[src/rtl/vc_rr_scheduler.sv]
// Round-robin mover from 4 input FIFOs to 4 class-selected output FIFOs; pop->push latency 2, one word per 2 cycles.
// A full output class (almost_full) stalls the word in SEND and blocks every channel until it drains.
module vc_rr_scheduler #(
  parameter int DATA_W    = 12,
  parameter int CLASS_LSB = 10,
  parameter int STALL_W   = 8
) (
  input  logic               clk,
  input  logic               reset_L,
  input  logic               enable,
  input  logic [3:0]         empty_in,
  input  logic [DATA_W-1:0]  in_data0,
  input  logic [DATA_W-1:0]  in_data1,
  input  logic [DATA_W-1:0]  in_data2,
  input  logic [DATA_W-1:0]  in_data3,
  input  logic [3:0]         almost_full_out,
  output logic [3:0]         pop_in,
  output logic [3:0]         push_out,
  output logic [DATA_W-1:0]  data_out,
  output logic [1:0]         grant_idx,
  output logic               busy,
  output logic [STALL_W-1:0] stall_cnt
);

  typedef enum logic [1:0] {IDLE, READ, SEND} state_t;

  state_t              state, state_nxt;
  logic [1:0]          rr_ptr;
  logic [1:0]          grant_q;
  logic [DATA_W-1:0]   hold_data;
  logic [1:0]          hold_cls;
  logic [1:0]          grant;
  logic                grant_vld;
  logic                send_ok;
  logic                do_pop;
  logic [DATA_W-1:0]   sel_data;

  // First non-empty channel scanning upward from rr_ptr with 2-bit wrap.
  always_comb begin
    grant_vld = 1'b0;
    grant     = rr_ptr;
    for (int i = 0; i < 4; i++) begin
      logic [1:0] idx;
      idx = rr_ptr + 2'(i);
      if (!grant_vld && !empty_in[idx]) begin
        grant_vld = 1'b1;
        grant     = idx;
      end
    end
  end

  always_comb begin
    sel_data = in_data0;
    case (grant_q)
      2'd0:    sel_data = in_data0;
      2'd1:    sel_data = in_data1;
      2'd2:    sel_data = in_data2;
      default: sel_data = in_data3;
    endcase
  end

  assign send_ok = (state == SEND) && !almost_full_out[hold_cls];
  // A new pop is only allowed once the previous word has left (IDLE or a push this cycle).
  assign do_pop  = reset_L && enable && grant_vld && ((state == IDLE) || send_ok);

  always_ff @(posedge clk) begin
    if (!reset_L) state <= IDLE;
    else          state <= state_nxt;
  end

  always_comb begin
    state_nxt = state;
    case (state)
      IDLE:    state_nxt = do_pop ? READ : IDLE;
      READ:    state_nxt = SEND;
      SEND:    if (send_ok) state_nxt = do_pop ? READ : IDLE;
      default: state_nxt = IDLE;
    endcase
  end

  always_comb begin
    pop_in    = do_pop ? (4'b0001 << grant) : 4'b0000;
    push_out  = (reset_L && send_ok) ? (4'b0001 << hold_cls) : 4'b0000;
    data_out  = (reset_L && send_ok) ? hold_data : '0;
    busy      = reset_L && (state != IDLE);
    grant_idx = reset_L ? grant_q : 2'd0;
  end

  always_ff @(posedge clk) begin
    if (!reset_L) begin
      rr_ptr    <= 2'd0;
      grant_q   <= 2'd0;
      hold_data <= '0;
      hold_cls  <= 2'd0;
      stall_cnt <= '0;
    end else begin
      if (do_pop) begin
        grant_q <= grant;
        rr_ptr  <= grant + 2'd1;
      end
      if (state == READ) begin
        hold_data <= sel_data;
        hold_cls  <= sel_data[CLASS_LSB+1:CLASS_LSB];
      end
      if ((state == SEND) && almost_full_out[hold_cls] && (stall_cnt != '1))
        stall_cnt <= stall_cnt + 1'b1;
    end
  end

endmodule

[config.mk]
export PLATFORM = asap7
export DESIGN_NAME = vc_rr_scheduler
export DESIGN_NICKNAME = d
export VERILOG_FILES = /design/src/rtl/vc_rr_scheduler.sv
export SDC_FILE = /design/constraint.sdc
export NUM_CORES = 1
export LEC_CHECK = 0
export BUFFER_PORTS_ARGS = -buffer_cell BUFx4_ASAP7_75t_R
export CAP_MARGIN = 0
export CORE_MARGIN = 1
export CORE_UTILIZATION = 40
export CORNER = BC
export DETAILED_ROUTE_END_ITERATION = 8
export PLACE_DENSITY = 0.76
export SYNTH_ARGS = -nofsm -noshare
export SYNTH_HDL_FRONTEND = slang
export SYNTH_SLANG_ARGS = --single-unit
[constraint.sdc]
# times in ps, capacitances in fF
create_clock -name clk -period 390 [get_ports clk]
set_clock_uncertainty 15 [all_clocks]
set_input_delay 58.5 -clock clk [delete_from_list [all_inputs] [get_ports clk]]
set_output_delay 58.5 -clock clk [all_outputs]
set_load 0.5 [all_outputs]
==> flow_summary_export.csv, run 1 <==
group,metric,value,unit
hold_path,min_path_cells,1,
worst_setup_path,start_kind,"flip-flop",
yosys,yosys.area_share.simple,0.315,
sta,rsz0062_at_grt,"false",
yosys,synth_nets,279,
clock_tree,cts_root_buffer,"BUFx2",
yosys,yosys_warnings,1,
run,max_cap_violations,0,
power,power_density,6480,nW/um2
finish,layout_commonest_cell,"BUFx4",
hold_path,min_path_type,"flip-flop to flip-flop",
floorplanning,core,63.0,um2
clock_tree,tritoncts,"done",
grt,grt_max_degree,31,
sta,slew_headroom,0.572,
detailed_routing,drtAntennaViolNets,0,
yosys,synth_compound_area_frac,0.311,
clock_tree,cts.sinks,26,
placed_design,pre_cts_ws,96.4,ps
clock_tree,cts_buffer_depth,2,
yosys,synth_xor_area_frac,0,
finish,final_area,36.1,um2
detailed_routing,remaining_drc_errors,0,
sta,setup_violations,0,
finish,num_antenna_cells,0,
worst_setup_path,rr_worst_depth,4,
finish,syn_to_final_growth,37.7,%
clock_tree,cts_buffers,3,
sta,fin_setup_tns,0,ps
sta,fin_ws,69.2,ps
detailed_routing,wl_m4,56,um
detailed_routing,wirelength_m2,243,um
worst_setup_path,critPathRequiredTime,317,ps
yosys,synth_cells,220,
detailed_routing,vias,2290,
grt,use_m3,0.122,
yosys,avgSynthCellArea,0.119,um2
placed_design,io_buffers,89,
yosys,synth_fa_ha_area_frac,0,
sta,timing.final.crit_period,321,ps
worst_setup_path,crit_path_max_fanout,8,
worst_setup_path,cp_data_arrival_time,247,ps
sta,min_period_over_period,0.823,
grt,grt_usage,0.0742,
sta,worst_slew_pin_slew,137,ps
floorplanning,design.portCount,90,
placed_design,post-dp-hpwl,515,um
finish,drive_gt1_frac,0.552,
grt,grt_pass1_vias,2204,
clock_tree,cts_hold_buf,0,
detailed_routing,routedWlPerCell,1.74,um
detailed_routing,drt_iter0_markers,62,
placed_design,gp_congestion,0.532,
sta,hold_violations,0,
detailed_routing,routed_wl,622,um
grt,gr-total-overflow,0,
floorplanning,rows,29,
placed_design,place_area,35.9,um2
clock_tree,cts_resized,0,
yosys,synth_comb_area_leader,"simple AND/OR/NAND/NOR gates",
yosys,ys_seq_elements,26,
clock_tree,postCtsSetupRepairBufs,0,
sta,clock.fmax,3120,MHz
clock_tree,clk_latency,36,ps
grt,use_m2,0.168,
worst_setup_path,cp-end-kind,"primary output",
finish,final_net_count,360,
power,leakagePower,23.2,nW
detailed_routing,vias_per_cell,6.41,
power,ir_worst_vdd,1.49,mV
grt,grt_pass1_wl,975,um
worst_setup_path,worstSetupPathType,"flip-flop to primary output",
floorplanning,die_h,10.1,um
yosys,ys_types,31,
clock_tree,clk_pin_slew,30,ps
yosys,synthesis.area,26.2,um2
detailed_routing,dr_wl_m3,252,um
floorplanning,die_width,10.1,um
sta,slew_viol_final,0,
detailed_routing,first_pass_iters,3,
outcome,outcome,"completed",
clock_tree,htreeDepth,1,
grt,grtUsagem4,0.0227,
grt,busiest_layer,"M2",
floorplanning,initial_core_util,0.416,
floorplanning,die_area,102,um2
yosys,synth_seq_area_share,0.289,
sta,hold_ws,35.1,ps
finish,layout_common_cells,"BUFx4, AND2x2, DFFHQNx1",
-- through the flow --
stage | power, W | utilization | instances
6_report | 0.000234 | 0.573 | 357
5_1_grt | 0.000240 | 0.573 | 357
4_1_cts | 0.000234 | 0.573 | 357
3_5_place_dp | 0.000199 | 0.570 | 354
3_3_place_gp | 0.000198 | 0.570 | 354
2_1_floorplan | 0.000173 | - | 220
-- cells in the mapped netlist --
cell / count / area share
BUFx2: 10 / 0.028
AO21x1: 16 / 0.053
BUFx6f: 2 / 0.011
NAND2x1: 19 / 0.063
AND2x2: 26 / 0.087
OR3x1: 3 / 0.010
NAND2x2: 1 / 0.0056
AO22x1: 4 / 0.020
AO221x1: 1 / 0.0056
AND4x1: 2 / 0.0078
AOI221x1: 1 / 0.0078
OA211x2: 18 / 0.080
AO21x2: 1 / 0.0039
DFFHQNx1: 26 / 0.29
INVx1: 24 / 0.040
OR5x1: 2 / 0.0089
AOI21x1: 1 / 0.0044
INVx3: 1 / 0.0028
NOR3x1: 2 / 0.012
OAI21x1: 2 / 0.0089
OR4x1: 3 / 0.012
OA31x2: 1 / 0.0083
AO222x2: 10 / 0.067
OR2x2: 4 / 0.013
BUFx3: 1 / 0.0033
AND3x1: 6 / 0.020
OA21x2: 10 / 0.039
AOI211x1: 2 / 0.013
AND5x1: 3 / 0.013
NOR2x1: 17 / 0.057
OR5x2: 1 / 0.0050
-- routing by layer --
layer,part of all wire,up-vias
M2,0.39,1138
M7,0,-
M1,-,945
M5,0.11,0
M4,0.090,58
M6,0,0
M3,0.41,149
-- path summary, 6_finish.rpt --
check / startpoint / end / slack [ps]
setup / recovery: hold_data[11] / pop_in[3] / 69
setup reg to reg: grant_q[1] / hold_data[5] / 167
hold / removal: stall_cnt[2] / stall_cnt[2] / 35
hold reg to reg: stall_cnt[2] / stall_cnt[2] / 35
-- registers in the layout, summed over array words and instances (netlist names) --
signal / cells
hold_data: 12
stall_cnt: 8
grant_q: 2
rr_ptr: 2
state: 2
-- worst max-delay path, cell delays in order (launching register included) --
cell,delay (ps)
DFFHQNx1,60
NAND2x1,8
OA211x2,34
OR3x1,29
NAND2x2,15
INVx3,10
AND2x2,20
AND2x2,15
BUFx4,17
-- final cells by class --
| cell class | count | area (um2) |
|---|---|---|
| clock buffer | 3 | 0.219 |
| fill | 339 | 26.9 |
| inverter | 25 | 1.12 |
| multi-input combinational | 156 | 16.4 |
| sequential | 26 | 7.58 |
| tap | 58 | 1.69 |
| timing repair buffer | 89 | 9.08 |
-- kinds of logic (layout without fill, tap and decap cells) --
kind of cell / Yosys count / after routing
DFF: 26 / 26
and+or+nand+nor: 89 / 89
AOI/OAI and AO/OA: 67 / 67
buffers and inverters: 38 / 117
-- where the power goes --
| part | internal (W) | switching, W | leakage [nW] | total, W |
|---|---|---|---|---|
| registers | 0.000108 | 0.00000742 | 4.25 | 0.000115 |
| logic | 0.0000501 | 0.0000294 | 18.8 | 0.0000795 |
| clock network | 0.0000106 | 0.0000287 | 0.130 | 0.0000393 |
Power figures use the tool's default switching activity.
==> inputs of run 2 (changes only) <==
Clock period 390 ps to 337 ps, I/O delays scaled along.
==> flow_summary_export.csv, run 2 (synthesized netlist as in run 1, its figures left out) <==
group,metric,value,unit
outcome,outcome,"completed",
power,power_density,7530,nW/um2
sta,hold_violations,0,
sta,min_period_over_period,0.931,
power,leakagePower,23.2,nW
sta,clock.fmax,3190,MHz
power,power.internal,0.000195,W
clock_tree,tritoncts,"done",
clock_tree,htreeDepth,1,
worst_setup_path,path_buf_inv,2,
sta,timing.final.crit_period,314,ps
worst_setup_path,crit_path_max_fanout,8,
floorplanning,initial_core_util,0.416,
finish,multi_input_area,16.4,um2
floorplanning,die_width,10.1,um
detailed_routing,routed_wl,623,um
power,swShare,0.282,
floorplanning,rows,29,
worst_setup_path,start_kind,"flip-flop",
worst_setup_path,cp_data_arrival_time,248,ps
sta,worst_slew_pin_slew,136,ps
floorplanning,core,63.0,um2
detailed_routing,drt_iter0_markers,73,
clock_tree,cts_buffers,3,
floorplanning,die_h,10.1,um
grt,grt_max_degree,31,
floorplanning,design.portCount,90,
grt,gr-total-overflow,0,
placed_design,gp_congestion,0.527,
finish,reg_top3,"hold_data: 12 flops, stall_cnt: 8 flops",
grt,grt_pass1_vias,2208,
finish,layout_common_cells,"BUFx4, AND2x2, DFFHQNx1",
clock_tree,clk_pin_slew,31,ps
clock_tree,clk_latency,37,ps
sta,rsz0062_at_grt,"false",
clock_tree,cts_buffer_depth,2,
clock_tree,cts_hold_buf,0,
finish,drive_gt1_frac,0.552,
detailed_routing,vias_per_cell,6.51,
worst_setup_path,critPathRequiredTime,271,ps
hold_path,min_path_type,"input port to flip-flop",
worst_setup_path,crit_path_max_incr_delay,60,ps
detailed_routing,routedWlPerCell,1.75,um
clock_tree,cts.sinks,26,
clock_tree,postCtsSetupRepairBufs,0,
worst_setup_path,cp-end-kind,"primary output",
worst_setup_path,cp_slowest_cell,"DFFHQNx1",
placed_design,post-dp-hpwl,512,um
worst_setup_path,critPathTopFamily,"simple AND/OR/NAND/NOR gates",
finish,nFillCells,363,
detailed_routing,first_pass_iters,4,
power,ir_worst_vdd,1.94,mV
detailed_routing,vias,2324,
grt,grt_pass1_wl,978,um
sta,setup_violations,0,
sta,slew_viol_final,0,
worst_setup_path,reg2reg_slack,117,ps
detailed_routing,remaining_drc_errors,0,
detailed_routing,drtAntennaViolNets,0,
finish,regMostFlops,"hold_data",
clock_tree,cts_root_buffer,"BUFx2",
floorplanning,die_area,102,um2
placed_design,io_buffers,89,
clock_tree,cts_resized,0,
worst_setup_path,worstSetupPathType,"flip-flop to primary output",
sta,hold_ws,26.6,ps
worst_setup_path,crit_top_cell,"AND2x2",
run,max_cap_violations,0,
power,clkPwrFrac,0.171,
finish,layout_commonest_cell,"BUFx4",
power,p_comb_frac,0.338,
finish,regArea,7.58,um2
finish,syn_to_final_growth,37.7,%
power,p_sw,0.0000769,W
finish,num_antenna_cells,0,
worst_setup_path,worstPathCellList,"NAND2x1, OA211x2, OR3x1, NAND2x2, INVx3, AND2x2, AND2x2, BUFx4",
grt,grt_usage,0.0740,
sta,slew_headroom,0.576,
sta,fin_setup_tns,0,ps
finish,final_net_count,360,
finish,largest_reg_flops,12,
power,pwr-share-seq,0.491,
[run 2: cell counts in the layout (fill, tap and decap cells not counted)]
No cell type changed its count.
[run 2: power by group through the flow]
stage | Sequential, W | Combinational, W | Clock (W)
after floorplan | 0.000135 | 0.0000646 | 0
after global placement | 0.000138 | 0.0000916 | 0
after detailed placement | 0.000138 | 0.0000917 | 0
after CTS | 0.000134 | 0.0000920 | 0.0000462
after global routing | 0.000134 | 0.0000953 | 0.0000494
final | 0.000134 | 0.0000919 | 0.0000466
[run 2: worst reg2reg max path, stage delays in order (launching register included)]
cell and delay, ps:
DFFHQNx1 73, INVx1 48, AND2x2 32, AO222x2 33, OA211x2 22
[run 2: path summary, 6_finish.rpt]
| kind | depth (start not counted) | endpoint | start |
|---|---|---|---|
| worst min register to register | 1 | stall_cnt[2] | stall_cnt[2] |
| worst max-delay path | 8 | pop_in[1] | hold_data[11] |
| worst max register to register | 4 | hold_data[5] | grant_q[1] |
| worst min-delay path | 2 | stall_cnt[4] | reset_L |
[run 2: layout make-up]
type	instances	share of cell area
inverter	25	0.0311
multi-input combinational	156	0.455
clock buffer	3	0.00606
timing repair buffer	89	0.252
tap	58	0.0468
sequential	26	0.210
[run 2: metrics by stage]
step                 util  cell area (um2)  total power [W]  cells  setup WS [ps]
floorplan               -             26.2         0.000200    220           91.3
global route        0.573             36.1         0.000279    357           15.7
finish              0.573             36.1         0.000272    357           23.4
global placement    0.570             35.9         0.000230    354           60.1
detailed placement  0.570             35.9         0.000230    354           59.6
CTS                 0.573             36.1         0.000272    357           24.3
[run 2: metal layers]
layer | global-route usage | routed length, um | vias up
M7 | 0 | 0 | -
M6 | 0 | 0 | 0
M5 | 0.0478 | 61 | 0
M4 | 0.0182 | 55 | 58
M3 | 0.132 | 264 | 157
M2 | 0.168 | 242 | 1164
M1 | - | - | 945
==> inputs of run 3 (changes only) <==
Settings changed: CTS_BUF_LIST set to BUFx8_ASAP7_75t_R.
==> flow_summary_export.csv, run 3 (synthesized netlist as in run 1, its figures left out) <==
group,metric,value,unit
clock_tree,postCtsSetupRepairBufs,0,
finish,num_antenna_cells,0,
clock_tree,cts_resized,0,
power,clkPwrFrac,0.250,
worst_setup_path,r2r-start,"grant_q[1]",
finish,drive_gt1_frac,0.552,
power,power.internal,0.000224,W
grt,grt_pass1_vias,2201,
power,leakagePower,23.5,nW
worst_setup_path,cp-end-kind,"primary output",
worst_setup_path,rr_worst_depth,4,
finish,layout_commonest_cell,"BUFx4",
finish,final_net_count,360,
worst_setup_path,start_kind,"flip-flop",
finish,final_area,36.4,um2
finish,layout_common_cells,"BUFx4, AND2x2, DFFHQNx1",
floorplanning,design.portCount,90,
placed_design,io_buffers,89,
placed_design,post-dp-hpwl,512,um
clock_tree,cts_hold_buf,0,
clock_tree,clk_latency,35,ps
detailed_routing,routed_wl,623,um
clock_tree,cts.sinks,26,
finish,final_cells,357,
sta,slew_viol_final,0,
sta,timing.final.crit_period,307,ps
sta,worst_slew_pin_slew,136,ps
worst_setup_path,cp_data_arrival_time,242,ps
sta,slew_headroom,0.576,
clock_tree,cts_buffers,3,
power,ir_worst_vdd,3.00,mV
sta,min_period_over_period,0.911,
placed_design,pre_cts_ws,59.6,ps
run,max_cap_violations,0,
grt,grt_pass1_wl,980,um
sta,clock.fmax,3260,MHz
finish,syn_to_final_growth,38.9,%
clock_tree,tritoncts,"done",
detailed_routing,remaining_drc_errors,0,
placed_design,placed_cells_incl_taps,354,
finish,reg_top3,"hold_data: 12 flops, stall_cnt: 8 flops",
floorplanning,initial_core_util,0.416,
detailed_routing,first_pass_iters,4,
floorplanning,die_area,102,um2
detailed_routing,vias,2305,
clock_tree,cts_root_buffer,"BUFx8",
placed_design,place_area,35.9,um2
clock_tree,htreeDepth,1,
sta,setup_violations,0,
grt,gr-total-overflow,0,
placed_design,gp_congestion,0.527,
hold_path,min_path_type,"input port to flip-flop",
worst_setup_path,worstSetupPathType,"flip-flop to primary output",
sta,rsz0062_at_grt,"false",
worst_setup_path,startpoint,"hold_data[11]",
clock_tree,clk_pin_slew,13,ps
power,p_comb_frac,0.304,
sta,fin_setup_tns,0,ps
detailed_routing,drtAntennaViolNets,0,
floorplanning,rows,29,
power,pwr-share-seq,0.445,
detailed_routing,drt_iter0_markers,68,
grt,grt_usage,0.0745,
power,p_sw,0.0000774,W
finish,regMostFlops,"hold_data",
worst_setup_path,crit_path_max_fanout,8,
worst_setup_path,reg2reg_slack,119,ps
worst_setup_path,r2r-end,"hold_data[5]",
worst_setup_path,endpoint,"pop_in[1]",
outcome,outcome,"completed",
worst_setup_path,critPathRequiredTime,271,ps
grt,grt_max_degree,31,
power,swShare,0.257,
clock_tree,cts_buffer_depth,2,
finish,largest_reg_flops,12,
detailed_routing,vias_per_cell,6.46,
floorplanning,core,63.0,um2
floorplanning,die_h,10.1,um
sta,fin_ws,29.9,ps
sta,hold_violations,0,
finish,utilization,0.578,
detailed_routing,routedWlPerCell,1.75,um
power,power_density,8290,nW/um2
floorplanning,die_width,10.1,um
-- run 3: cell types whose count changed in the layout (fill, tap and decap cells not counted) --
cell | before | now
BUFx2 | 3 | 0
BUFx8 | 0 | 3
-- run 3: metrics by stage --
step | total power [W] | hold WS [ps]
floorplan | 0.000200 | 30.2
global placement | 0.000230 | 33.7
detailed placement | 0.000230 | 33.6
CTS | 0.000303 | 32.2
global route | 0.000310 | 32.9
finish | 0.000302 | 32.4
-- run 3: critical path, cell delays in order (launching register included) --
cell and delay [ps]:
DFFHQNx1 56, NAND2x1 8, OA211x2 34, OR3x1 29, NAND2x2 16, INVx3 10, AND2x2 19, AND2x2 15
BUFx4 17
-- run 3: routing by layer --
layer	wire [um]	track usage	share of wire
M7	0	0	0
M4	57	0.0207	0.091
M2	242	0.168	0.39
M3	262	0.132	0.42
M5	60	0.0478	0.096
M6	0	0	0
-- run 3: power by group through the flow --
stage | combinational, W | sequential, W | clock [W]
finish | 0.0000919 | 0.000134 | 0.0000755
CTS | 0.0000920 | 0.000135 | 0.0000760
floorplan | 0.0000646 | 0.000135 | 0
detailed placement | 0.0000917 | 0.000138 | 0
global route | 0.0000953 | 0.000135 | 0.0000794
global placement | 0.0000916 | 0.000138 | 0
-- run 3: layout make-up --
cell class	count	area (um2)
Clock buffer	3	0.525
Timing Repair Buffer	89	9.08
Inverter	25	1.12
Multi-Input combinational cell	156	16.4
Sequential cell	26	7.58
Fill cell	363	26.6
Tap cell	58	1.69
-- run 3: worst min-delay path by stage --
stage	startpoint	endpoint	slack (ps)	depth (start not counted)
detailed placement	stall_cnt[2]	stall_cnt[2]	34	1
floorplan	rr_ptr[0]	rr_ptr[0]	30	1
global route	reset_L	stall_cnt[4]	33	2
global placement	stall_cnt[2]	stall_cnt[2]	34	1
CTS	reset_L	stall_cnt[4]	32	2
finish	reset_L	stall_cnt[4]	32	2
